Note: the PDK is modified. The flow below ran on IHP SG13G2 with a modified .lib file, in which the cells' delays, pin capacitances and power were randomly rescaled. The results are therefore not those of the original IHP SG13G2. The other PDK files (.lef, .gds, wire RC) are unchanged.

`config.mk`:
```
export PLATFORM = ihp-sg13g2
export DESIGN_NAME = pipeline_skid_bp_if_flat
export DESIGN_NICKNAME = d
export VERILOG_FILES = /design/src/rtl/pipeline_skid_bp_if_pkg.sv /design/src/rtl/pipeline_skid_bp_if_if.sv /design/src/rtl/pipeline_skid_bp_if_lfsr16.sv /design/src/rtl/pipeline_skid_bp_if.sv /design/src/flat_wrapper.sv
export SDC_FILE = /design/constraint.sdc
export NUM_CORES = 1
export LEC_CHECK = 0
export ABC_CLOCK_PERIOD_IN_PS = 1600
export BUFFER_PORTS_ARGS = -buffer_cell sg13g2_buf_2
export CORE_MARGIN = 24
export CORE_UTILIZATION = 50
export DETAILED_ROUTE_END_ITERATION = 10
export LIB_FILES = /design/modified/sg13g2_stdcell_typ_1p20V_25C.lib
export PLACE_DENSITY = 0.77
export SYNTH_ARGS = -nofsm -noshare
export SYNTH_HDL_FRONTEND = slang
export SYNTH_SLANG_ARGS = --single-unit
```
`constraint.sdc`:
```
create_clock -name i_clk -period 1.6 [get_ports i_clk]
set_clock_uncertainty 0.15 [all_clocks]
set_input_delay 0.32 -clock i_clk [delete_from_list [all_inputs] [get_ports i_clk]]
set_output_delay 0.32 -clock i_clk [all_outputs]
set_load 0.01 [all_outputs]
```
`src/rtl/pipeline_skid_bp_if_pkg.sv`:
```
// Shared types and constants for the skid-buffered
// backpressure stage: beat record, LFSR taps, seed.
package pipeline_bp_pkg;

  function automatic int mod_bits(input int byts);
    return (byts > 1) ? $clog2(byts) : 1;
  endfunction

  localparam int DAT_BYTS_D = 8;
  localparam int DAT_BITS_D = DAT_BYTS_D * 8;
  localparam int CTL_BITS_D = 8;
  localparam int MOD_BITS_D = mod_bits(DAT_BYTS_D);

  // Galois taps 16,14,13,11 for a right-shifting register
  localparam logic [15:0] LFSR_TAPS   = 16'hB400;
  localparam logic [15:0] LFSR_SEED_D = 16'hACE1;

  typedef struct packed {
    logic [DAT_BITS_D-1:0] dat;
    logic                  sop;
    logic                  eop;
    logic                  err;
    logic [MOD_BITS_D-1:0] mod;
    logic [CTL_BITS_D-1:0] ctl;
  } beat_t;

  function automatic logic [15:0] lfsr_step(
    input logic [15:0] s
  );
    return (s >> 1) ^ (s[0] ? LFSR_TAPS : 16'h0000);
  endfunction

endpackage

```
`src/rtl/pipeline_skid_bp_if_if.sv`:
```
// AXI-stream style bundle: data, sidebands and
// valid/ready handshake, with source/sink modports.
interface if_axi_stream
  import pipeline_bp_pkg::*;
#(
  parameter int DAT_BITS = DAT_BITS_D,
  parameter int CTL_BITS = CTL_BITS_D,
  parameter int MOD_BITS = MOD_BITS_D
);
  logic [DAT_BITS-1:0] dat;
  logic                val;
  logic                sop;
  logic                eop;
  logic                err;
  logic [MOD_BITS-1:0] mod;
  logic [CTL_BITS-1:0] ctl;
  logic                rdy;

  modport master (
    output dat, val, sop, eop, err, mod, ctl,
    input  rdy
  );

  modport slave (
    input  dat, val, sop, eop, err, mod, ctl,
    output rdy
  );
endinterface

```
`src/rtl/pipeline_skid_bp_if_lfsr16.sv`:
```
// Free-running 16-bit Galois LFSR, loads its seed
// on reset and steps whenever enabled.
module lfsr16
  import pipeline_bp_pkg::*;
#(
  parameter int OUT_W = 16
)(
  input  logic             i_clk,
  input  logic             i_rst,
  input  logic             i_en,
  input  logic [15:0]      i_seed,
  output logic [OUT_W-1:0] o_lfsr
);

  logic [15:0] r_lfsr;

  always_ff @(posedge i_clk or negedge i_rst) begin
    if (!i_rst) begin
      r_lfsr <= i_seed;
    end else if (i_en) begin
      r_lfsr <= lfsr_step(r_lfsr);
    end
  end

  assign o_lfsr = r_lfsr[OUT_W-1:0];

endmodule

```
`src/rtl/pipeline_skid_bp_if.sv`:
```
// Fully registered stream stage: main register M feeds
// o_if, skid register S absorbs one beat under stall.
module pipeline_skid_bp_if
  import pipeline_bp_pkg::*;
#(
  parameter int          DAT_BYTS  = DAT_BYTS_D,
  parameter int          DAT_BITS  = DAT_BYTS * 8,
  parameter int          CTL_BITS  = CTL_BITS_D,
  parameter int          RANDOM_BP = 0,
  parameter logic [15:0] LFSR_SEED = LFSR_SEED_D
)(
  input logic          i_clk,
  input logic          i_rst,
  if_axi_stream.slave  i_if,
  if_axi_stream.master o_if
);

  localparam int MOD_BITS = mod_bits(DAT_BYTS);

  typedef struct packed {
    logic [DAT_BITS-1:0] dat;
    logic                sop;
    logic                eop;
    logic                err;
    logic [MOD_BITS-1:0] mod;
    logic [CTL_BITS-1:0] ctl;
  } bt_t;

  bt_t  r_m;
  bt_t  r_s;
  logic r_m_val;
  logic r_s_val;
  logic r_rdy;
  logic r_hold;

  bt_t  w_in;
  bt_t  w_m_nxt;
  bt_t  w_s_nxt;
  logic w_m_val_nxt;
  logic w_s_val_nxt;
  logic w_load;
  logic w_rdy_nxt;
  logic w_hold_nxt;
  logic w_o_val;
  logic w_in_xfer;
  logic w_out_xfer;
  logic w_m_free;
  logic w_bp_mask;
  logic w_ho_roll;
  logic [3:0] w_rnd;

  generate
    if (RANDOM_BP != 0) begin : g_lfsr
      lfsr16 #(
        .OUT_W (4)
      ) u_lfsr (
        .i_clk  (i_clk),
        .i_rst  (i_rst),
        .i_en   (1'b1),
        .i_seed (LFSR_SEED),
        .o_lfsr (w_rnd)
      );
    end else begin : g_no_lfsr
      assign w_rnd = LFSR_SEED[3:0];
    end
  endgenerate

  assign w_bp_mask = (RANDOM_BP != 0)
                   && (w_rnd[1:0] == 2'b00);
  assign w_ho_roll = (RANDOM_BP != 0)
                   && (w_rnd[3:2] == 2'b00);

  always_comb begin
    w_in.dat = i_if.dat;
    w_in.sop = i_if.sop;
    w_in.eop = i_if.eop;
    w_in.err = i_if.err;
    w_in.mod = i_if.mod;
    w_in.ctl = i_if.ctl;
  end

  // A held-off beat is invisible downstream, so it
  // cannot transfer and M counts as occupied.
  assign w_o_val    = r_m_val & ~r_hold;
  assign w_in_xfer  = i_if.val & r_rdy;
  assign w_out_xfer = w_o_val & o_if.rdy;
  assign w_m_free   = ~r_m_val | w_out_xfer;

  always_comb begin
    w_m_nxt     = r_m;
    w_s_nxt     = r_s;
    w_m_val_nxt = r_m_val;
    w_s_val_nxt = r_s_val;
    w_load      = 1'b0;
    unique case (1'b1)
      w_m_free & r_s_val: begin
        w_m_nxt     = r_s;
        w_m_val_nxt = 1'b1;
        w_s_val_nxt = 1'b0;
        w_load      = 1'b1;
      end
      w_m_free & ~r_s_val & w_in_xfer: begin
        w_m_nxt     = w_in;
        w_m_val_nxt = 1'b1;
        w_load      = 1'b1;
      end
      w_m_free & ~r_s_val & ~w_in_xfer: begin
        w_m_val_nxt = 1'b0;
      end
      ~w_m_free & w_in_xfer: begin
        w_s_nxt     = w_in;
        w_s_val_nxt = 1'b1;
      end
      default: begin
      end
    endcase
  end

  // rdy is decided from next-state only, so o_if.rdy
  // never reaches i_if.rdy combinationally.
  assign w_rdy_nxt  = ~w_s_val_nxt & ~w_bp_mask;
  assign w_hold_nxt = w_load & w_ho_roll;

  always_ff @(posedge i_clk or negedge i_rst) begin
    if (!i_rst) begin
      r_m     <= '0;
      r_s     <= '0;
      r_m_val <= 1'b0;
      r_s_val <= 1'b0;
      r_rdy   <= 1'b0;
      r_hold  <= 1'b0;
    end else begin
      r_m     <= w_m_nxt;
      r_s     <= w_s_nxt;
      r_m_val <= w_m_val_nxt;
      r_s_val <= w_s_val_nxt;
      r_rdy   <= w_rdy_nxt;
      r_hold  <= w_hold_nxt;
    end
  end

  assign i_if.rdy = r_rdy;

  assign o_if.val = w_o_val;
  assign o_if.dat = r_m.dat;
  assign o_if.sop = r_m.sop;
  assign o_if.eop = r_m.eop;
  assign o_if.err = r_m.err;
  assign o_if.mod = r_m.mod;
  assign o_if.ctl = r_m.ctl;

endmodule

```
`src/flat_wrapper.sv`:
```
// flat-port wrapper written by rule: the top's interface ports become plain ports
module pipeline_skid_bp_if_flat import pipeline_bp_pkg::*;
#(
  parameter int          DAT_BYTS  = DAT_BYTS_D,
  parameter int          DAT_BITS  = DAT_BYTS * 8,
  parameter int          CTL_BITS  = CTL_BITS_D,
  parameter int          RANDOM_BP = 0,
  parameter logic [15:0] LFSR_SEED = LFSR_SEED_D
)
  (i_clk, i_rst, i_if_dat, i_if_val, i_if_sop, i_if_eop, i_if_err, i_if_mod, i_if_ctl, i_if_rdy, o_if_dat, o_if_val, o_if_sop, o_if_eop, o_if_err, o_if_mod, o_if_ctl, o_if_rdy);
  if_axi_stream #(.DAT_BITS(DAT_BITS), .CTL_BITS(CTL_BITS)) i_if_i ();
  if_axi_stream #(.DAT_BITS(DAT_BITS), .CTL_BITS(CTL_BITS)) o_if_i ();
  input logic i_clk;
  input logic i_rst;
  input wire logic [$bits(i_if_i.dat)-1:0] i_if_dat;
  input wire logic [$bits(i_if_i.val)-1:0] i_if_val;
  input wire logic [$bits(i_if_i.sop)-1:0] i_if_sop;
  input wire logic [$bits(i_if_i.eop)-1:0] i_if_eop;
  input wire logic [$bits(i_if_i.err)-1:0] i_if_err;
  input wire logic [$bits(i_if_i.mod)-1:0] i_if_mod;
  input wire logic [$bits(i_if_i.ctl)-1:0] i_if_ctl;
  output wire logic [$bits(i_if_i.rdy)-1:0] i_if_rdy;
  output wire logic [$bits(o_if_i.dat)-1:0] o_if_dat;
  output wire logic [$bits(o_if_i.val)-1:0] o_if_val;
  output wire logic [$bits(o_if_i.sop)-1:0] o_if_sop;
  output wire logic [$bits(o_if_i.eop)-1:0] o_if_eop;
  output wire logic [$bits(o_if_i.err)-1:0] o_if_err;
  output wire logic [$bits(o_if_i.mod)-1:0] o_if_mod;
  output wire logic [$bits(o_if_i.ctl)-1:0] o_if_ctl;
  input wire logic [$bits(o_if_i.rdy)-1:0] o_if_rdy;
  assign i_if_i.dat = i_if_dat;
  assign i_if_i.val = i_if_val;
  assign i_if_i.sop = i_if_sop;
  assign i_if_i.eop = i_if_eop;
  assign i_if_i.err = i_if_err;
  assign i_if_i.mod = i_if_mod;
  assign i_if_i.ctl = i_if_ctl;
  assign i_if_rdy = i_if_i.rdy;
  assign o_if_dat = o_if_i.dat;
  assign o_if_val = o_if_i.val;
  assign o_if_sop = o_if_i.sop;
  assign o_if_eop = o_if_i.eop;
  assign o_if_err = o_if_i.err;
  assign o_if_mod = o_if_i.mod;
  assign o_if_ctl = o_if_i.ctl;
  assign o_if_i.rdy = o_if_rdy;
  pipeline_skid_bp_if #(.DAT_BYTS(DAT_BYTS), .DAT_BITS(DAT_BITS), .CTL_BITS(CTL_BITS), .RANDOM_BP(RANDOM_BP), .LFSR_SEED(LFSR_SEED)) u_core (.i_clk(i_clk), .i_rst(i_rst), .i_if(i_if_i), .o_if(o_if_i));
endmodule
```
`ihp-sg13g2_excerpts/config.mk`:
```
# From ihp-sg13g2/config.mk (excerpt)
# The design's config.mk overrides what is set with ?=.
export DONT_USE_CELLS += \
sg13g2_lgcp_1 \
sg13g2_sighold \
sg13g2_slgcp_1 \
sg13g2_dfrbp_2
export IO_PLACER_V ?= Metal2
export IO_PLACER_H ?= Metal3
export CORE_MARGIN ?= 17.5
export PLACE_DENSITY ?= 0.65
export MIN_ROUTING_LAYER    ?= Metal2
export MAX_ROUTING_LAYER    ?= Metal5
```
`ihp-sg13g2_excerpts/tech.lef`:
```
# From ihp-sg13g2/lef/sg13g2_tech.lef (excerpt)
LAYER Metal1
  TYPE ROUTING ;
  DIRECTION HORIZONTAL ;
  PITCH 0.42 ;
  WIDTH 0.16 ;
END Metal1
LAYER Metal2
  TYPE ROUTING ;
  DIRECTION VERTICAL ;
  PITCH 0.48 ;
  WIDTH 0.20 ;
END Metal2
LAYER Metal3
  TYPE ROUTING ;
  DIRECTION HORIZONTAL ;
  PITCH 0.42 ;
  WIDTH 0.20 ;
END Metal3
LAYER Metal4
  TYPE ROUTING ;
  DIRECTION VERTICAL ;
  PITCH 0.48 ;
  WIDTH 0.20 ;
END Metal4
LAYER Metal5
  TYPE ROUTING ;
  DIRECTION HORIZONTAL ;
  PITCH 0.42 ;
  WIDTH 0.20 ;
END Metal5
# From ihp-sg13g2/lef/sg13g2_stdcell.lef (excerpt)
SITE CoreSite
  CLASS CORE ;
  SIZE 0.48 BY 3.78 ;
END CoreSite
```
`ihp-sg13g2_excerpts/setRC.tcl`:
```
# From ihp-sg13g2/setRC.tcl (excerpt)
# Resistance in kohm and capacitance in pF, per um of wire. Final timing uses extracted values instead.
set_layer_rc -layer Metal2 -resistance 2.53519E-03 -capacitance 1.69121E-04
set_layer_rc -layer Metal3 -resistance 1.54329E-03 -capacitance 1.82832E-04
set_layer_rc -layer Metal4 -resistance 6.31424E-04 -capacitance 1.66454E-04
set_layer_rc -layer Metal5 -resistance 6.84051E-04 -capacitance 8.57431E-05
set_wire_rc -signal -resistance 2.07259E-03 -capacitance 1.73072E-04
set_wire_rc -clock -resistance 2.48603E-03 -capacitance 1.44812E-04
```
`ihp-sg13g2_excerpts/modified/cells.lib`:
```
/* Modified .lib (not the original IHP SG13G2 values) */
/* An excerpt, not the whole library; the values are the modified ones that the flow read. Cells:
   for some kinds of gate, the type with the most total area after synthesis (run 1). Some cells of
   the worst setup path after layout (run 1) are included. Some of that path's arcs have their delay
   table, with only the index points near the path's slews and loads. Further tables are examples,
   with their first few index points only. Other cells, attributes and tables are omitted. */
/* /design/modified/sg13g2_stdcell_typ_1p20V_25C.lib (modified) */
library (sg13g2_stdcell_typ_1p20V_25C) {
  delay_model : table_lookup;
  capacitive_load_unit (1,pf);
  leakage_power_unit : "1pW";
  time_unit : "1ns";
  voltage_unit : "1V";
  nom_voltage : 1.2;
  power_lut_template (POWER_7x7ds1) {
    variable_1 : input_transition_time;
    variable_2 : total_output_net_capacitance;
  }
  lu_table_template (TIMING_DELAY_7x7ds1) {
    variable_1 : input_net_transition;
    variable_2 : total_output_net_capacitance;
  }
  power_lut_template (passive_POWER_7x1ds1) {
    variable_1 : input_transition_time;
  }
  cell (sg13g2_and2_1) {
    area : 9.072;
    cell_leakage_power : 64.6767;
    pin (X) {
      direction : "output";
      function : "(A*B)";
      timing () {
        related_pin : "A";
        timing_sense : positive_unate;
        timing_type : combinational;
        cell_rise (TIMING_DELAY_7x7ds1) {
          index_1 ("0.0186, 0.0966");
          index_2 ("0.001, 0.0234");
          values ( \
            "0.0815459, 0.166151", \
            "0.121139, 0.206941" \
          );
        }
      }
    }
    pin (A) {
      direction : "input";
      capacitance : 0.00180522;
    }
    pin (B) {
      direction : "input";
      capacitance : 0.00180065;
    }
  }
  cell (sg13g2_buf_2) {
    area : 9.072;
    pin (X) {
      direction : "output";
      function : "A";
      timing () {
        related_pin : "A";
        timing_sense : positive_unate;
        timing_type : combinational;
        cell_fall (TIMING_DELAY_7x7ds1) {
          index_1 ("0.0186, 0.0966, 0.174");
          index_2 ("0.001, 0.0468");
          values ( \
            "0.0738677, 0.148307", \
            "0.117768, 0.19378", \
            "0.14663, 0.224947" \
          );
        }
      }
    }
    pin (A) {
      direction : "input";
      capacitance : 0.00230495;
    }
  }
  cell (sg13g2_buf_8) {
    area : 23.5872;
    cell_leakage_power : 277.076;
    pin (X) {
      direction : "output";
      function : "A";
      timing () {
        related_pin : "A";
        timing_sense : positive_unate;
        timing_type : combinational;
        cell_fall (TIMING_DELAY_7x7ds1) {
          index_1 ("0.0186, 0.0966, 0.174");
          index_2 ("0.001, 0.1872");
          values ( \
            "0.0762794, 0.155587", \
            "0.12124, 0.202011", \
            "0.151174, 0.234563" \
          );
        }
      }
    }
    pin (A) {
      direction : "input";
      capacitance : 0.00753789;
    }
  }
  cell (sg13g2_dfrbpq_1) {
    area : 48.9888;
    cell_leakage_power : 275.679;
    pin (Q) {
      direction : "output";
      function : "IQ";
    }
    pin (CLK) {
      direction : "input";
      capacitance : 0.00243732;
      internal_power () {
        rise_power (passive_POWER_7x1ds1) {
          index_1 ("0.0186, 0.0966");
          values ( \
            "0.00938978, 0.00906142" \
          );
        }
      }
    }
    pin (D) {
      direction : "input";
      capacitance : 0.00124927;
    }
    pin (RESET_B) {
      direction : "input";
      capacitance : 0.00447626;
    }
    ff (IQ,IQN) {
      clear : "RESET_B'";
      clocked_on : "CLK";
      next_state : "D";
    }
  }
  cell (sg13g2_dfrbpq_2) {
    area : 50.8032;
    pin (Q) {
      direction : "output";
      function : "IQ";
      timing () {
        related_pin : "CLK";
        timing_sense : non_unate;
        timing_type : rising_edge;
        cell_fall (TIMING_DELAY_7x7ds1) {
          index_1 ("0.0186, 0.0966");
          index_2 ("0.001, 0.0468");
          values ( \
            "0.285221, 0.391879", \
            "0.349478, 0.456013" \
          );
        }
      }
    }
    pin (CLK) {
      direction : "input";
      capacitance : 0.00244557;
    }
    pin (D) {
      direction : "input";
      capacitance : 0.00125249;
    }
    pin (RESET_B) {
      direction : "input";
      capacitance : 0.00451503;
    }
    ff (IQ,IQN) {
      clear : "RESET_B'";
      clocked_on : "CLK";
      next_state : "D";
    }
  }
  cell (sg13g2_inv_4) {
    area : 10.8864;
    cell_leakage_power : 100.756;
    pin (Y) {
      direction : "output";
      function : "!(A)";
      timing () {
        related_pin : "A";
        timing_sense : negative_unate;
        timing_type : combinational;
        cell_rise (TIMING_DELAY_7x7ds1) {
          index_1 ("0.0186, 0.0966");
          index_2 ("0.001, 0.0936, 0.156");
          values ( \
            "0.0188823, 0.0953828, 0.144432", \
            "0.0351046, 0.143311, 0.194258" \
          );
        }
      }
    }
    pin (A) {
      direction : "input";
      capacitance : 0.0104356;
    }
  }
  cell (sg13g2_mux2_1) {
    area : 18.144;
    cell_leakage_power : 169.974;
    pin (X) {
      direction : "output";
      function : "(!S*A0)+(S*A1)";
      timing () {
        related_pin : "A0";
        timing_sense : positive_unate;
        timing_type : combinational;
        cell_rise (TIMING_DELAY_7x7ds1) {
          index_1 ("0.0186, 0.0966");
          index_2 ("0.001, 0.0234");
          values ( \
            "0.117421, 0.222382", \
            "0.170204, 0.27566" \
          );
        }
      }
      internal_power () {
        related_pin : "S";
        rise_power (POWER_7x7ds1) {
          index_1 ("0.0186, 0.0966");
          index_2 ("0.001, 0.0234");
          values ( \
            "0.00762449, 0.00794419", \
            "0.00754776, 0.00785125" \
          );
        }
      }
    }
    pin (A0) {
      direction : "input";
      capacitance : 0.00250249;
    }
    pin (A1) {
      direction : "input";
      capacitance : 0.00259615;
    }
    pin (S) {
      direction : "input";
      capacitance : 0.00454528;
    }
  }
  cell (sg13g2_nand2_1) {
    area : 7.2576;
    cell_leakage_power : 43.8726;
    pin (Y) {
      direction : "output";
      function : "!(A*B)";
      timing () {
        related_pin : "A";
        timing_sense : negative_unate;
        timing_type : combinational;
        cell_rise (TIMING_DELAY_7x7ds1) {
          index_1 ("0.0186, 0.0966");
          index_2 ("0.001, 0.0234, 0.039");
          values ( \
            "0.0345314, 0.132028, 0.197746", \
            "0.0664325, 0.19686, 0.264922" \
          );
        }
      }
    }
    pin (A) {
      direction : "input";
      capacitance : 0.00285707;
    }
    pin (B) {
      direction : "input";
      capacitance : 0.00294834;
    }
  }
  cell (sg13g2_nor4_1) {
    area : 10.8864;
    cell_leakage_power : 57.8618;
    pin (Y) {
      direction : "output";
      function : "!(A+B+C+D)";
      timing () {
        related_pin : "A";
        timing_sense : negative_unate;
        timing_type : combinational;
        cell_fall (TIMING_DELAY_7x7ds1) {
          index_1 ("0.3294, 0.6408, 1.263");
          index_2 ("0.001, 0.0234");
          values ( \
            "0.154345, 0.304862", \
            "0.208887, 0.418544", \
            "0.278341, 0.578755" \
          );
        }
      }
      internal_power () {
        related_pin : "D";
        rise_power (POWER_7x7ds1) {
          index_1 ("0.0186, 0.0966");
          index_2 ("0.001, 0.0234");
          values ( \
            "0.00472294, 0.00512515", \
            "0.00450145, 0.00482209" \
          );
        }
      }
    }
    pin (A) {
      direction : "input";
      capacitance : 0.00310622;
    }
    pin (B) {
      direction : "input";
      capacitance : 0.00312312;
    }
    pin (C) {
      direction : "input";
      capacitance : 0.00309122;
    }
    pin (D) {
      direction : "input";
      capacitance : 0.00294589;
    }
  }
  cell (sg13g2_o21ai_1) {
    area : 9.072;
    cell_leakage_power : 60.7872;
    pin (Y) {
      direction : "output";
      function : "!((A1+A2)*B1)";
      timing () {
        related_pin : "A1";
        timing_sense : negative_unate;
        timing_type : combinational;
        cell_rise (TIMING_DELAY_7x7ds1) {
          index_1 ("0.0186, 0.0966, 0.174");
          index_2 ("0.001, 0.0234");
          values ( \
            "0.119646, 0.400292", \
            "0.170673, 0.458297", \
            "0.203852, 0.507939" \
          );
        }
      }
    }
    pin (A1) {
      direction : "input";
      capacitance : 0.00343898;
    }
    pin (A2) {
      direction : "input";
      capacitance : 0.00340741;
    }
    pin (B1) {
      direction : "input";
      capacitance : 0.00327382;
    }
  }
}
```
# results with the modified .lib
### Word level (Yosys, flattened, before mapping)

Index checks and enable logic that the tools add are counted.

| word-level totals | value |
|---|---|
| register bits | 159 |
| input bits | 82 |
| output and inout bits | 80 |
| logic and storage cells | 34 |

| operators by class | value |
|---|---|
| muxes and demuxes | 3 |
| bitwise operators | 13 |
| reductions and logical operators | 3 |

Operator list:

| kind | number |
|---|---|
| $pmux 78 s2 | 1 |
| $and 1x1->1 | 7 |
| $not 1->1 | 5 |
| $pmux 1 s2 | 2 |
| $reduce_bool 2->1 | 2 |
| $reduce_or 2->1 | 1 |
| $or 1x1->1 | 1 |

### Longest topological paths before layout

Gate-level depths: netlist (run 1).

| logic depth | value |
|---|---|
| depth in word-level cells | 6 |
| gate-level depth with buffers | 7 |

### Least setup slack after synthesis (run 1)

No wires, ideal clock.

| path | value |
|---|---|
| path kind | input to register |
| from | input o_if_rdy |
| to | register u_core.r_s[57] in the netlist's numbering |
| setup time | 0.218 ns |
| arrival time | 1.198 ns |
| required time | 1.232 ns |
| setup slack | 0.034 ns |
| stages on the path | 7 |
| cells stage by stage | nand2b_2 -> buf_8 -> nor2_2 -> buf_8 -> buf_16 -> buf_16 -> mux2_1 |

| between the ends | value |
|---|---|
| cells in the longest elaborated chain, start to end | 4 |

Ends and longest elaborated chain:

| what | line | text |
|---|---|---|
| start: declaration | flat_wrapper.sv:30 | `input wire logic [$bits(o_if_i.rdy)-1:0] o_if_rdy;` |
| $and 1x1->1 | pipeline_skid_bp_if.sv:86 | `assign w_out_xfer = w_o_val & o_if.rdy;` |
| $or 1x1->1 | pipeline_skid_bp_if.sv:87 | `assign w_m_free = ~r_m_val \| w_out_xfer;` |
| $not 1->1 | pipeline_skid_bp_if.sv:110 | `~w_m_free & w_in_xfer: begin` |
| $and 1x1->1 | pipeline_skid_bp_if.sv:110 |  |
| end signal: assignment | pipeline_skid_bp_if.sv:134 | `r_s <= w_s_nxt;` |
| end: declaration | pipeline_skid_bp_if.sv:30 | `bt_t r_s;` |

Every way passes these cells.
A chain may end at the register's enable or synchronous reset.

### Worst setup path after layout (run 1)

| path | value |
|---|---|
| from | register u_core.r_s_val |
| to | register u_core.r_m (netlist bit u_core.o_if.ctl[1]) |

| between the ends | value |
|---|---|
| cells in the longest elaborated chain, start to end | 4 |
| elaborated cells on any way between the ends | 6 |
| classes of those cells | 1 x mux; 4 x bitwise; 1 x reduce/logical |

Ends and longest elaborated chain:

| what | line | text |
|---|---|---|
| start: declaration | pipeline_skid_bp_if.sv:32 | `logic r_s_val;` |
| start signal: assignment | pipeline_skid_bp_if.sv:136 | `r_s_val <= w_s_val_nxt;` |
| $not 1->1 | pipeline_skid_bp_if.sv:102 | `w_m_free & ~r_s_val & w_in_xfer: begin` |
| $and 1x1->1 (2 in series) | pipeline_skid_bp_if.sv:102 |  |
| $pmux 78 s2 / $reduce_bool 2->1 (equally long branches) | -- |  |
| end signal: assignment | pipeline_skid_bp_if.sv:133 | `r_m <= w_m_nxt;` |
| end: declaration | pipeline_skid_bp_if.sv:29 | `bt_t r_m;` |

Several ways; a longest one is shown, not always the timed one.

### Cells and area after synthesis (run 1), for the excerpt's cell types

Instances and area:

| library cell | number | total area (um^2) |
|---|---|---|
| dfrbpq_1 | 159 | 7,789.2 |
| nor4_1 | 156 | 1,698.3 |
| mux2_1 | 78 | 1,415.2 |
| buf_8 | 22 | 518.9 |
| buf_2 | 14 | 127.0 |
| nand2_1 | 2 | 14.5 |
| inv_4 | 1 | 10.9 |
| and2_1 | 1 | 9.1 |
| o21ai_1 | 1 | 9.1 |
| other types (9) | 283 | 2,520.2 |
| total | 717 | 14,112.4 |

### Worst setup path after layout (run 1), arc by arc

Extracted parasitics: loads include the wires, and delays are computed at the effective capacitance, not at the whole load.

| launch | value |
|---|---|
| path kind | register to register |
| clock arrival at the launching flip-flop | 0.4398 ns |

Arcs:

| library cell | timing arc | transitions | input wire delay (ns) | slew at the input (ns) | fanout | load capacitance (pF) | arc delay (ns) | output arrival (ns) |
|---|---|---|---|---|---|---|---|---|
| dfrbpq_2 | CLK -> Q | rise -> fall | 0.0000 | 0.0317 | 2 | 0.0197 | 0.3394 | 0.7792 |
| buf_8 | A -> X | fall -> fall | 0.0003 | 0.0732 | 8 | 0.0506 | 0.1286 | 0.9081 |
| buf_2 | A -> X | fall -> fall | 0.0007 | 0.0420 | 4 | 0.0208 | 0.1192 | 1.0281 |
| buf_1 | A -> X | fall -> fall | 0.0001 | 0.0533 | 6 | 0.0332 | 0.1752 | 1.2033 |
| nor4_1 | A -> Y | fall -> rise | 0.0003 | 0.1309 | 1 | 0.0119 | 0.3747 | 1.5784 |
| nor4_1 | A -> Y | rise -> fall | 0.0003 | 0.3360 | 1 | 0.0024 | 0.1649 | 1.7436 |

| at the end point | value |
|---|---|
| arrival time | 1.7436 ns |
| required time | 1.6414 ns |
| setup slack | -0.1022 ns |

# results with the modified .lib
==> results of run 1 <==
## critical path: cells and delay by family, from the launching register on
family	cells	cell delay, ns
buffers and inverters	3	0.43
AND/OR/NAND/NOR	2	0.53
flip-flops	1	0.34
## metrics by stage
step	area, sq um	setup TNS [ns]
3_5_place_dp	16900	-23.75
6_report	21100	-0.637
3_3_place_gp	16900	-11.63
2_1_floorplan	14100	0
4_1_cts	18900	-0.160
5_1_grt	21100	-6.26
## registers in the layout (all words and copies together), names as in the netlist
register	count
u_core.i_if.rdy	1
u_core.o_if.err	1
u_core.r_s	78
u_core.o_if.ctl	8
u_core.r_m_val	1
u_core.o_if.eop	1
u_core.o_if.dat	64
u_core.o_if.sop	1
u_core.r_s_val	1
u_core.o_if.mod	3
## power by group through the flow
stage / logic [mW] / registers, mW / clock network, mW
5_1_grt: 3.55 / 6.57 / 5.17
4_1_cts: 2.75 / 6.41 / 4.95
2_1_floorplan: 1.22 / 6.42 / 0
3_3_place_gp: 2.53 / 6.41 / 0
6_report: 3.35 / 6.47 / 4.95
3_5_place_dp: 2.61 / 6.43 / 0
## area by class of cell
cell class	count	area, sq um
Clock inverter	1	5.44
Inverter	2	16.3
Clock buffer	49	1500
Timing Repair Buffer	374	5440
Fill cell	945	6240
Multi-Input combinational cell	476	6300
Sequential cell	159	7790
## routing by layer
| metal | global-route usage [%] | wire [um] |
|---|---|---|
| Metal5 | 0 | 0 |
| Metal4 | 0.268 | 1350 |
| Metal3 | 14.8 | 15400 |
| Metal2 | 22.4 | 20300 |
## cell usage after synthesis
master / number
buf_8: 22
nor2b_1: 1
nand2_1: 2
nor2_2: 1
dfrbpq_1: 159
o21ai_1: 1
buf_4: 8
nor2_1: 79
nand2b_2: 1
inv_4: 1
nor3_1: 156
and2_1: 1
buf_16: 3
inv_1: 1
nor4_1: 156
buf_2: 14
mux2_1: 78
buf_1: 33
## what timing repair did
action | CTS | global route
gates resized for setup | 58 | 195
hold buffers | 1 | 1
setup buffers | 2 | 15
pin swaps | 22 | 84
hold endpoints to repair | 1 | 1
endpoints found under the setup margin | 139 | 140
## final timing paths
check | from | to
setup / recovery | u_core.r_s_val$_DFF_PN0_ | u_core.o_if.ctl[1]$_DFFE_PN0P_
hold / removal | i_if_dat[42] | u_core.r_s[56]$_DFFE_PN0P_
setup reg to reg | u_core.r_s_val$_DFF_PN0_ | u_core.o_if.ctl[1]$_DFFE_PN0P_
hold reg to reg | u_core.r_s[74]$_DFFE_PN0P_ | u_core.r_s[74]$_DFFE_PN0P_
max in group asynchronous | i_rst | u_core.o_if.dat[1]$_DFFE_PN0P_
min in group asynchronous | i_rst | u_core.o_if.dat[32]$_DFFE_PN0P_
## cells by family (layout without fill, tap and decap cells)
logic type	after synthesis	in the layout
AO/OA/AOI/OAI	1	1
buffers and inverters	82	426
multiplexers	78	78
flip-flops	159	159
AND/OR/NAND/NOR	397	397
==> key figures, run 1 <==
Run status
  • Status: complete, but fails checks
  • Failing checks: fanout limit, setup timing

Global routing
  • Largest net degree at the start of global routing: 17
  • Antenna violations before repair: 0
  • GRT Resource Usage Total: just over 9%
  • Vias in the first global route: 7165
  • GRT overflow: 0
  • First-pass GRT wire length: 50400 um

Worst setup path
  • Worst-path cell chain: buf_8 > buf_2 > buf_1 > nor4_1 > nor4_1
  • R2R Setup Slk: -0.10 ns
  • WS Path Type: flop to flop
  • CP Max Fanout: 8
  • Critical path's largest stage delay: about 0.37 ns
  • Slowest cell on crit path: nor4_1
  • Startpoint Class: flop
  • Required time worst endpoint: about 1.6 ns
  • Most used cell, CP: nor4_1
  • CP Data Arrival Time: approximately 1.7 ns
  • Critical Path Sink Type: flop
  • R2R depth: 5

Power
  • Pwr Total: 14.8 mW
  • Sw Share: a little over a fifth
  • Clock Power Share: around a third
  • Leak: 400 nW
  • Pint: 11.6 mW
  • Peak supply drop: 7.57 mV
  • Pwr Density: 701 nW/um^2
  • Sequential share of power: between 40% and 50%
  • Comb power frac: 22.6%
  • Net Switching: 3.19 mW

Routing
  • Total number of vias: 7316
  • Final antenna-violating net count: 0
  • Residual DRC: 0
  • First-pass DRT Iterations: 4
  • Avg WL per Cell: 34.9 um
  • Drt via density: about 6.9
  • DR iter-0 viols: just under 500
  • Final WL: between 30000 and 40000 um

STA
  • Final hold violation count: 0
  • Min Hold Slack: 0.0341 ns
  • Min cycle time layout: 1.70 ns
  • Slew Viols, Final: 0
  • Unrepaired setup endpoints after global routing: yes
  • Number of setup violations in the final report: 36
  • Slew margin rel.: roughly 87%
  • Final worst slack: -0.102 ns
  • Max-fanout violation count: 1
  • Least-Margin Pin Slew: 0.336 ns
  • Maximum clock rate: 0.587 GHz
  • Final period utilization: 106%

Cells and area
  • Final net count: 1144
  • Most common cell after layout, fill and taps aside: buf_2
  • Fraction of layout cells with a size suffix above 1: 45.2%
  • Diode count: 0
  • Fin util: 77.1%
  • Layout Area Growth over Synthesis: 49.3%
  • Most frequent cells in the layout: 199 x buf_2, 156 x dfrbpq_1, 124 x nor3_1
  • Non-filler instance count after layout: 1061

Hold path
  • Hold Crit Class: input pin to flop
  • Hold Crit Depth: 2

Synth
  • Number of synthesized register bits: approximately 160
  • Simple-Gate Fraction of Synth Area: 26.5%
  • Synth area leaders: dfrbpq_1 55%, nor4_1 12%, mux2_1 10%, nor3_1 10%, nor2_1 4.1%
  • Post-synthesis mux area share: 10.0%
  • Main combinational cell family by area after synthesis: simple AND/OR/NAND/NOR gates
  • Synth area leader: dfrbpq_1
  • Synth unique cells: 18
  • Synth warnings: 1
  • Synthesized cell area: 14100 sq um
  • Post-synthesis compound-gate area fraction: 0.0643%
  • Mean post-synth cell area: 19.7 sq um
  • Mapped Cells: roughly 720
  • Net Count, Synth: 799
  • Area share of the leading cell type in the synthesized netlist: 55.2%
  • Register area share after synthesis: 55.2%
  • Xor/xnor cell area share of the yosys netlist: 0%

Floorplanning
  • Initial Util: 51.7%
  • Die Footprint: 46700 sq um
  • Tap Count: 0
  • Die Span Y: between 200 and 250 um
  • Core area: 27300 sq um
  • I/O pin count: approximately 160
  • Die X: approximately 220 um
  • Row count: 43

Placed design
  • Setup Slack @ Placement: -0.562 ns
  • Port bufs: approximately 160
  • Hpwl dp: roughly 25000 um
  • Cells after DPL: 992
  • Gp weighted congestion: 0.529

Clock network
  • H-tree level count: 5
  • Num CTS Buffers: between 40 and 50
  • Clock transition at path regs: ~0.030 ns
  • Clock sink count: 159
  • Worst-Skew Late Latency: 0.44 ns
  • Clk root buf: buf_8
  • CTS Buffer Depth: 3
  • CTS tree: built

Run
  • Max-cap violations: 0
Note: power is estimated with default switching activity, not from simulation.
==> run 2, diff against run 1 <==
BUFFER_PORTS_ARGS = default   (was -buffer_cell sg13g2_buf_2)
CAP_MARGIN = 15   (was default)
CTS_CLUSTER_SIZE = 5   (was default)
DONT_BUFFER_PORTS = 1   (was default)
PLACE_DENSITY = 0.7   (was 0.77)
# results with the modified .lib
==> key figures, run 2 (synthesis results as in run 1) <==
Run status
  • Status: complete, but fails checks
  • Failing checks: hold timing, fanout limit, setup timing

Clock network
  • Clock transition at path regs: around 0.03 ns
  • CTS Buffer Depth: 3
  • Worst-Skew Late Latency: 0.44 ns
  • CTS tree: built
  • H-tree level count: 5
  • Clock sink count: 159
  • Clk root buf: buf_8
  • Num CTS Buffers: 49

Floorplanning
  • I/O pin count: roughly 160
  • Row count: 43
  • Core area: 27300 sq um
  • Tap Count: 0
  • Die Span Y: ~220 um
  • Die Footprint: 46700 sq um
  • Die X: 216 um
  • Initial Util: 51.7%

STA
  • Min Hold Slack: -0.0718 ns
  • Final hold violation count: 143
  • Final period utilization: 106%
  • Final worst slack: -0.0989 ns
  • Setup TNS Final: -1.00 ns
  • Number of setup violations in the final report: 37
  • Min cycle time layout: approximately 1.7 ns
  • Unrepaired setup endpoints after global routing: yes
  • Least-Margin Pin Slew: 0.356 ns
  • Slew margin rel.: a little under nine tenths
  • Maximum clock rate: 0.589 GHz
  • Slew Viols, Final: 0
  • Max-fanout violation count: 2

Global routing
  • GRT Resource Usage Total: 9.63%
  • GRT overflow: 0
  • Vias in the first global route: around 7000
  • Antenna violations before repair: 0
  • First-pass GRT wire length: 52500 um
  • Largest net degree at the start of global routing: 158

Placed design
  • Port bufs: 0
  • Setup Slack @ Placement: -0.299 ns
  • Hpwl dp: 23500 um
  • Gp weighted congestion: 0.521

Cells and area
  • Final net count: between 1000 and 1500
  • Most common cell after layout, fill and taps aside: dfrbpq_1
  • Largest Register: u_core.r_s
  • Fraction of layout cells with a size suffix above 1: 31.5%
  • Layout Area Growth over Synthesis: 49.1%
  • Most frequent cells in the layout: 156 x dfrbpq_1, 139 x nor3_1, 100 x buf_8
  • Max reg flops: a little under 80
  • Diode count: 0
  • Fin util: 77.0%

Worst setup path
  • Required time worst endpoint: about 1.6 ns
  • Crit path from: u_core.r_m_val$_DFFE_PN0P_
  • Reg-to-Reg Start: u_core.r_m_val$_DFFE_PN0P_
  • Critical Path Sink Type: flop
  • CP Data Arrival Time: ~1.7 ns
  • CP Max Fanout: 5
  • Startpoint Class: flop
  • WS Path Type: flop to flop

Power
  • Pwr Density: 687 nW/um^2
  • Pwr Total: ~14 mW
  • Leak: 415 nW
  • Peak supply drop: 8.50 mV

Routing
  • Final antenna-violating net count: 0
  • DR iter-0 viols: about 560
  • Total number of vias: 7352
  • Residual DRC: 0
  • Final WL: 40300 um
  • Drt via density: 7.60
  • Avg WL per Cell: 41.6 um
  • First-pass DRT Iterations: 5

Hold path
  • Hold Crit Class: input pin to async pin

Run
  • Max-cap violations: 0
-- run 2: final cells by class --
class	count	area [sq um]
Sequential cell	159	7790
Clock inverter	1	5.44
Fill cell	881	6270
Multi-Input combinational cell	476	6290
Inverter	2	23.6
Timing Repair Buffer	281	5420
Clock buffer	49	1500
-- run 2: what timing repair did --
item | 4_1_cts | 5_1_grt
pin swaps | 26 | 53
setup buffers | 11 | 19
resized for setup | 84 | 175
setup endpoints to repair | 148 | 149
hold endpoints to repair | 81 | 13
hold buffers | 80 | 4
-- run 2: metal layers --
metal,global-route usage [%],wire length [um],up-vias
Metal1,-,-,3326
Metal2,23.8,21300,3615
Metal3,15.4,16400,407
Metal4,0.287,2550,4
Metal5,0,20,-
-- run 2: worst max-delay path: stages (launching register included) --
cell,delay [ns]
dfrbpq_2,0.32
nor2b_2,0.20
buf_8,0.16
buf_8,0.11
buf_2,0.11
nor3_1,0.06
nor4_1,0.28
-- run 2: where the power goes --
group	total (mW)	internal, mW	switching [mW]
clock network	4.96	3.71	1.25
registers	6.76	5.88	0.876
logic	2.73	1.73	0.999
total	14.4	11.3	3.13
-- run 2: path summary, 6_finish.rpt --
check	endpoint	slack, ns	depth (start not counted)
min in group i_clk	u_core.o_if.dat[55]$_DFFE_PN0P_	0.04	2
setup / recovery	u_core.o_if.ctl[4]$_DFFE_PN0P_	-0.1	6
max in group asynchronous	u_core.o_if.dat[36]$_DFFE_PN0P_	0.51	1
setup reg to reg	u_core.o_if.ctl[4]$_DFFE_PN0P_	-0.1	6
hold / removal	u_core.r_s[37]$_DFFE_PN0P_	-0.07	0
hold reg to reg	u_core.r_s[49]$_DFFE_PN0P_	0.39	1
-- run 2: per-stage QoR --
| stage | instance area (sq um) | cells |
|---|---|---|
| 2_1_floorplan | 14100 | 717 |
| 3_3_place_gp | 15300 | 804 |
| 3_5_place_dp | 15400 | 807 |
| 4_1_cts | 19000 | 947 |
| 5_1_grt | 21000 | 968 |
| 6_report | 21000 | 968 |
==> run 3, diff against run 2 <==
ABC_CLOCK_PERIOD_IN_PS = 1700   (was 1600)
MAX_ROUTING_LAYER = Metal4   (was default)
PLACE_DENSITY = 0.67   (was 0.7)
clock period = 1.7 ns   (was 1.6 ns; I/O delays follow)
# results with the modified .lib
==> key figures, run 3 (synthesis results as in run 1) <==
Cells and area
  • Layout Area Growth over Synthesis: 31.2%
  • Diode count: 0
  • Max reg flops: 78
  • Multi-input logic area: 5550 sq um
  • Fraction of layout cells with a size suffix above 1: between 20% and 30%
  • Most common cell after layout, fill and taps aside: dfrbpq_1
  • Fillers: between 1000 and 1500
  • Design Area, Final: roughly 19000 sq um
  • Final net count: 1007
  • FF/Latch Area: 7790 sq um
  • Most frequent cells in the layout: 156 x dfrbpq_1, 153 x nor3_1, 124 x nor4_1
  • Largest Register: u_core.r_s
  • Non-filler instance count after layout: 924

STA
  • Final hold violation count: 17
  • Slew margin rel.: 90.4%
  • Maximum clock rate: 0.598 GHz
  • Min cycle time layout: 1.67 ns
  • Least-Margin Pin Slew: 0.240 ns
  • Max-fanout violation count: 1
  • Setup TNS Final: 0 ns
  • Final period utilization: 98.4%
  • Slew Viols, Final: 0
  • Number of setup violations in the final report: 0
  • Unrepaired setup endpoints after global routing: yes
  • Min Hold Slack: -0.0496 ns

Global routing
  • GRT Resource Usage Total: 12.4%
  • First-pass GRT wire length: 49300 um
  • GRT overflow: 0
  • Antenna violations before repair: 1
  • Vias in the first global route: 6737
  • Largest net degree at the start of global routing: 158

Worst setup path
  • Worst-path cell chain: nor2b_2 > buf_8 > buf_16 > buf_4 > nor4_1 > nor4_1
  • Reg-to-Reg Start: u_core.r_m_val$_DFFE_PN0P_
  • Worst path bufs/invs: 3
  • CP Data Arrival Time: 1.68 ns
  • RR Endpoint: u_core.o_if.dat[1]$_DFFE_PN0P_
  • Startpoint Class: flop
  • Slowest cell on crit path: dfrbpq_2
  • Critical Path Sink Type: flop
  • R2R Setup Slk: 0.03 ns
  • WS Path Type: flop to flop
  • Most used cell, CP: nor4_1
  • CP Max Fanout: 8
  • Required time worst endpoint: 1.70 ns
  • R2R depth: 6
  • Critical path's top delay family: simple AND/OR/NAND/NOR gates
  • Critical path's largest stage delay: 0.34 ns

Hold path
  • Hold Crit Class: input pin to async pin

Floorplanning
  • Tap Count: 0
  • Die Footprint: ~47000 sq um
  • Initial Util: 51.7%
  • I/O pin count: 162
  • Die X: between 200 and 250 um
  • Row count: between 40 and 50
  • Die Span Y: 216 um
  • Core area: 27300 sq um

Routing
  • Drt via density: 7.20
  • First-pass DRT Iterations: 4
  • Final WL: 33200 um
  • Total number of vias: 6656
  • Final antenna-violating net count: 0
  • Avg WL per Cell: 36.0 um
  • DR iter-0 viols: 483
  • Residual DRC: 0

Clock network
  • Clk root buf: buf_8
  • CTS tree: built
  • Num CTS Buffers: 49
  • CTS Buffer Depth: 3
  • Clock sink count: between 150 and 200
  • Clock transition at path regs: 0.03 ns
  • Worst-Skew Late Latency: 0.44 ns
  • H-tree level count: 5

Placed design
  • Port bufs: 0
  • Gp weighted congestion: 0.655
  • Cells after DPL: 783
  • Hpwl dp: approximately 22000 um
  • Placed Area: 14600 sq um

Run
  • Max-cap violations: 0

Run status
  • Status: complete, but fails checks
  • Failing checks: hold timing, fanout limit

Power
  • Pwr Density: just under 700 nW/um^2
  • Leak: 504 nW
  • Peak supply drop: 16.9 mV
## run 3: how the worst max path moves through the flow
| stage | from | endpoint | slack [ns] | cells past startpoint |
|---|---|---|---|---|
| 2_1_floorplan | o_if_rdy | u_core.r_s[57]$_DFFE_PN0P_ | 0.11 | 7 |
| 3_3_place_gp | u_core.r_s_val$_DFF_PN0_ | u_core.o_if.dat[58]$_DFFE_PN0P_ | -0.07 | 5 |
| 3_5_place_dp | u_core.r_m_val$_DFFE_PN0P_ | u_core.o_if.dat[36]$_DFFE_PN0P_ | -0.18 | 7 |
| 4_1_cts | u_core.i_if.rdy$_DFF_PN0_ | u_core.r_s[73]$_DFFE_PN0P_ | -0.0005 | 5 |
| 5_1_grt | u_core.r_m_val$_DFFE_PN0P_ | u_core.o_if.dat[1]$_DFFE_PN0P_ | -0.09 | 6 |
| 6_report | u_core.r_m_val$_DFFE_PN0P_ | u_core.o_if.dat[1]$_DFFE_PN0P_ | 0.03 | 6 |
## run 3: layer usage
| layer | up-vias | GRT usage [%] | wire length, um |
|---|---|---|---|
| Metal5 | - | - | 0 |
| Metal4 | 0 | 0.176 | 1270 |
| Metal3 | 236 | 14.7 | 14700 |
| Metal2 | 3192 | 21.7 | 17300 |
| Metal1 | 3228 | - | - |
## run 3: what timing repair did
action | 4_1_cts | 5_1_grt
resized for setup | 30 | 91
gates cloned | 0 | 0
setup buffers | 2 | 9
endpoints found under the hold margin | 81 | 2
endpoints found under the setup margin | 131 | 127
hold buffers | 79 | 2
pin swaps | 8 | 21
## run 3: stage by stage
| stage | power (mW) | utilization [%] | setup WS [ns] |
|---|---|---|---|
| 2_1_floorplan | 7.19 | - | 0.114 |
| 3_3_place_gp | 7.70 | 53.5 | -0.0687 |
| 3_5_place_dp | 7.78 | 53.6 | -0.181 |
| 4_1_cts | 12.6 | 64.3 | -0.000481 |
| 5_1_grt | 13.3 | 67.8 | -0.0879 |
| 6_report | 12.8 | 67.8 | 0.0268 |
## run 3: final cells by class
class,count,area share [%]
inverters,2,0.0882
repair buffers,237,19.7
flip-flops and latches,159,42.1
clock inverters,1,0.0294
multi-input cells,476,30.0
clock buffers,49,8.12
## run 3: power by group
group / total, mW / switching [mW] / internal, mW
Combinational: 1.88 / 0.718 / 1.17
Sequential: 6.29 / 0.754 / 5.54
Clock: 4.61 / 1.13 / 3.49
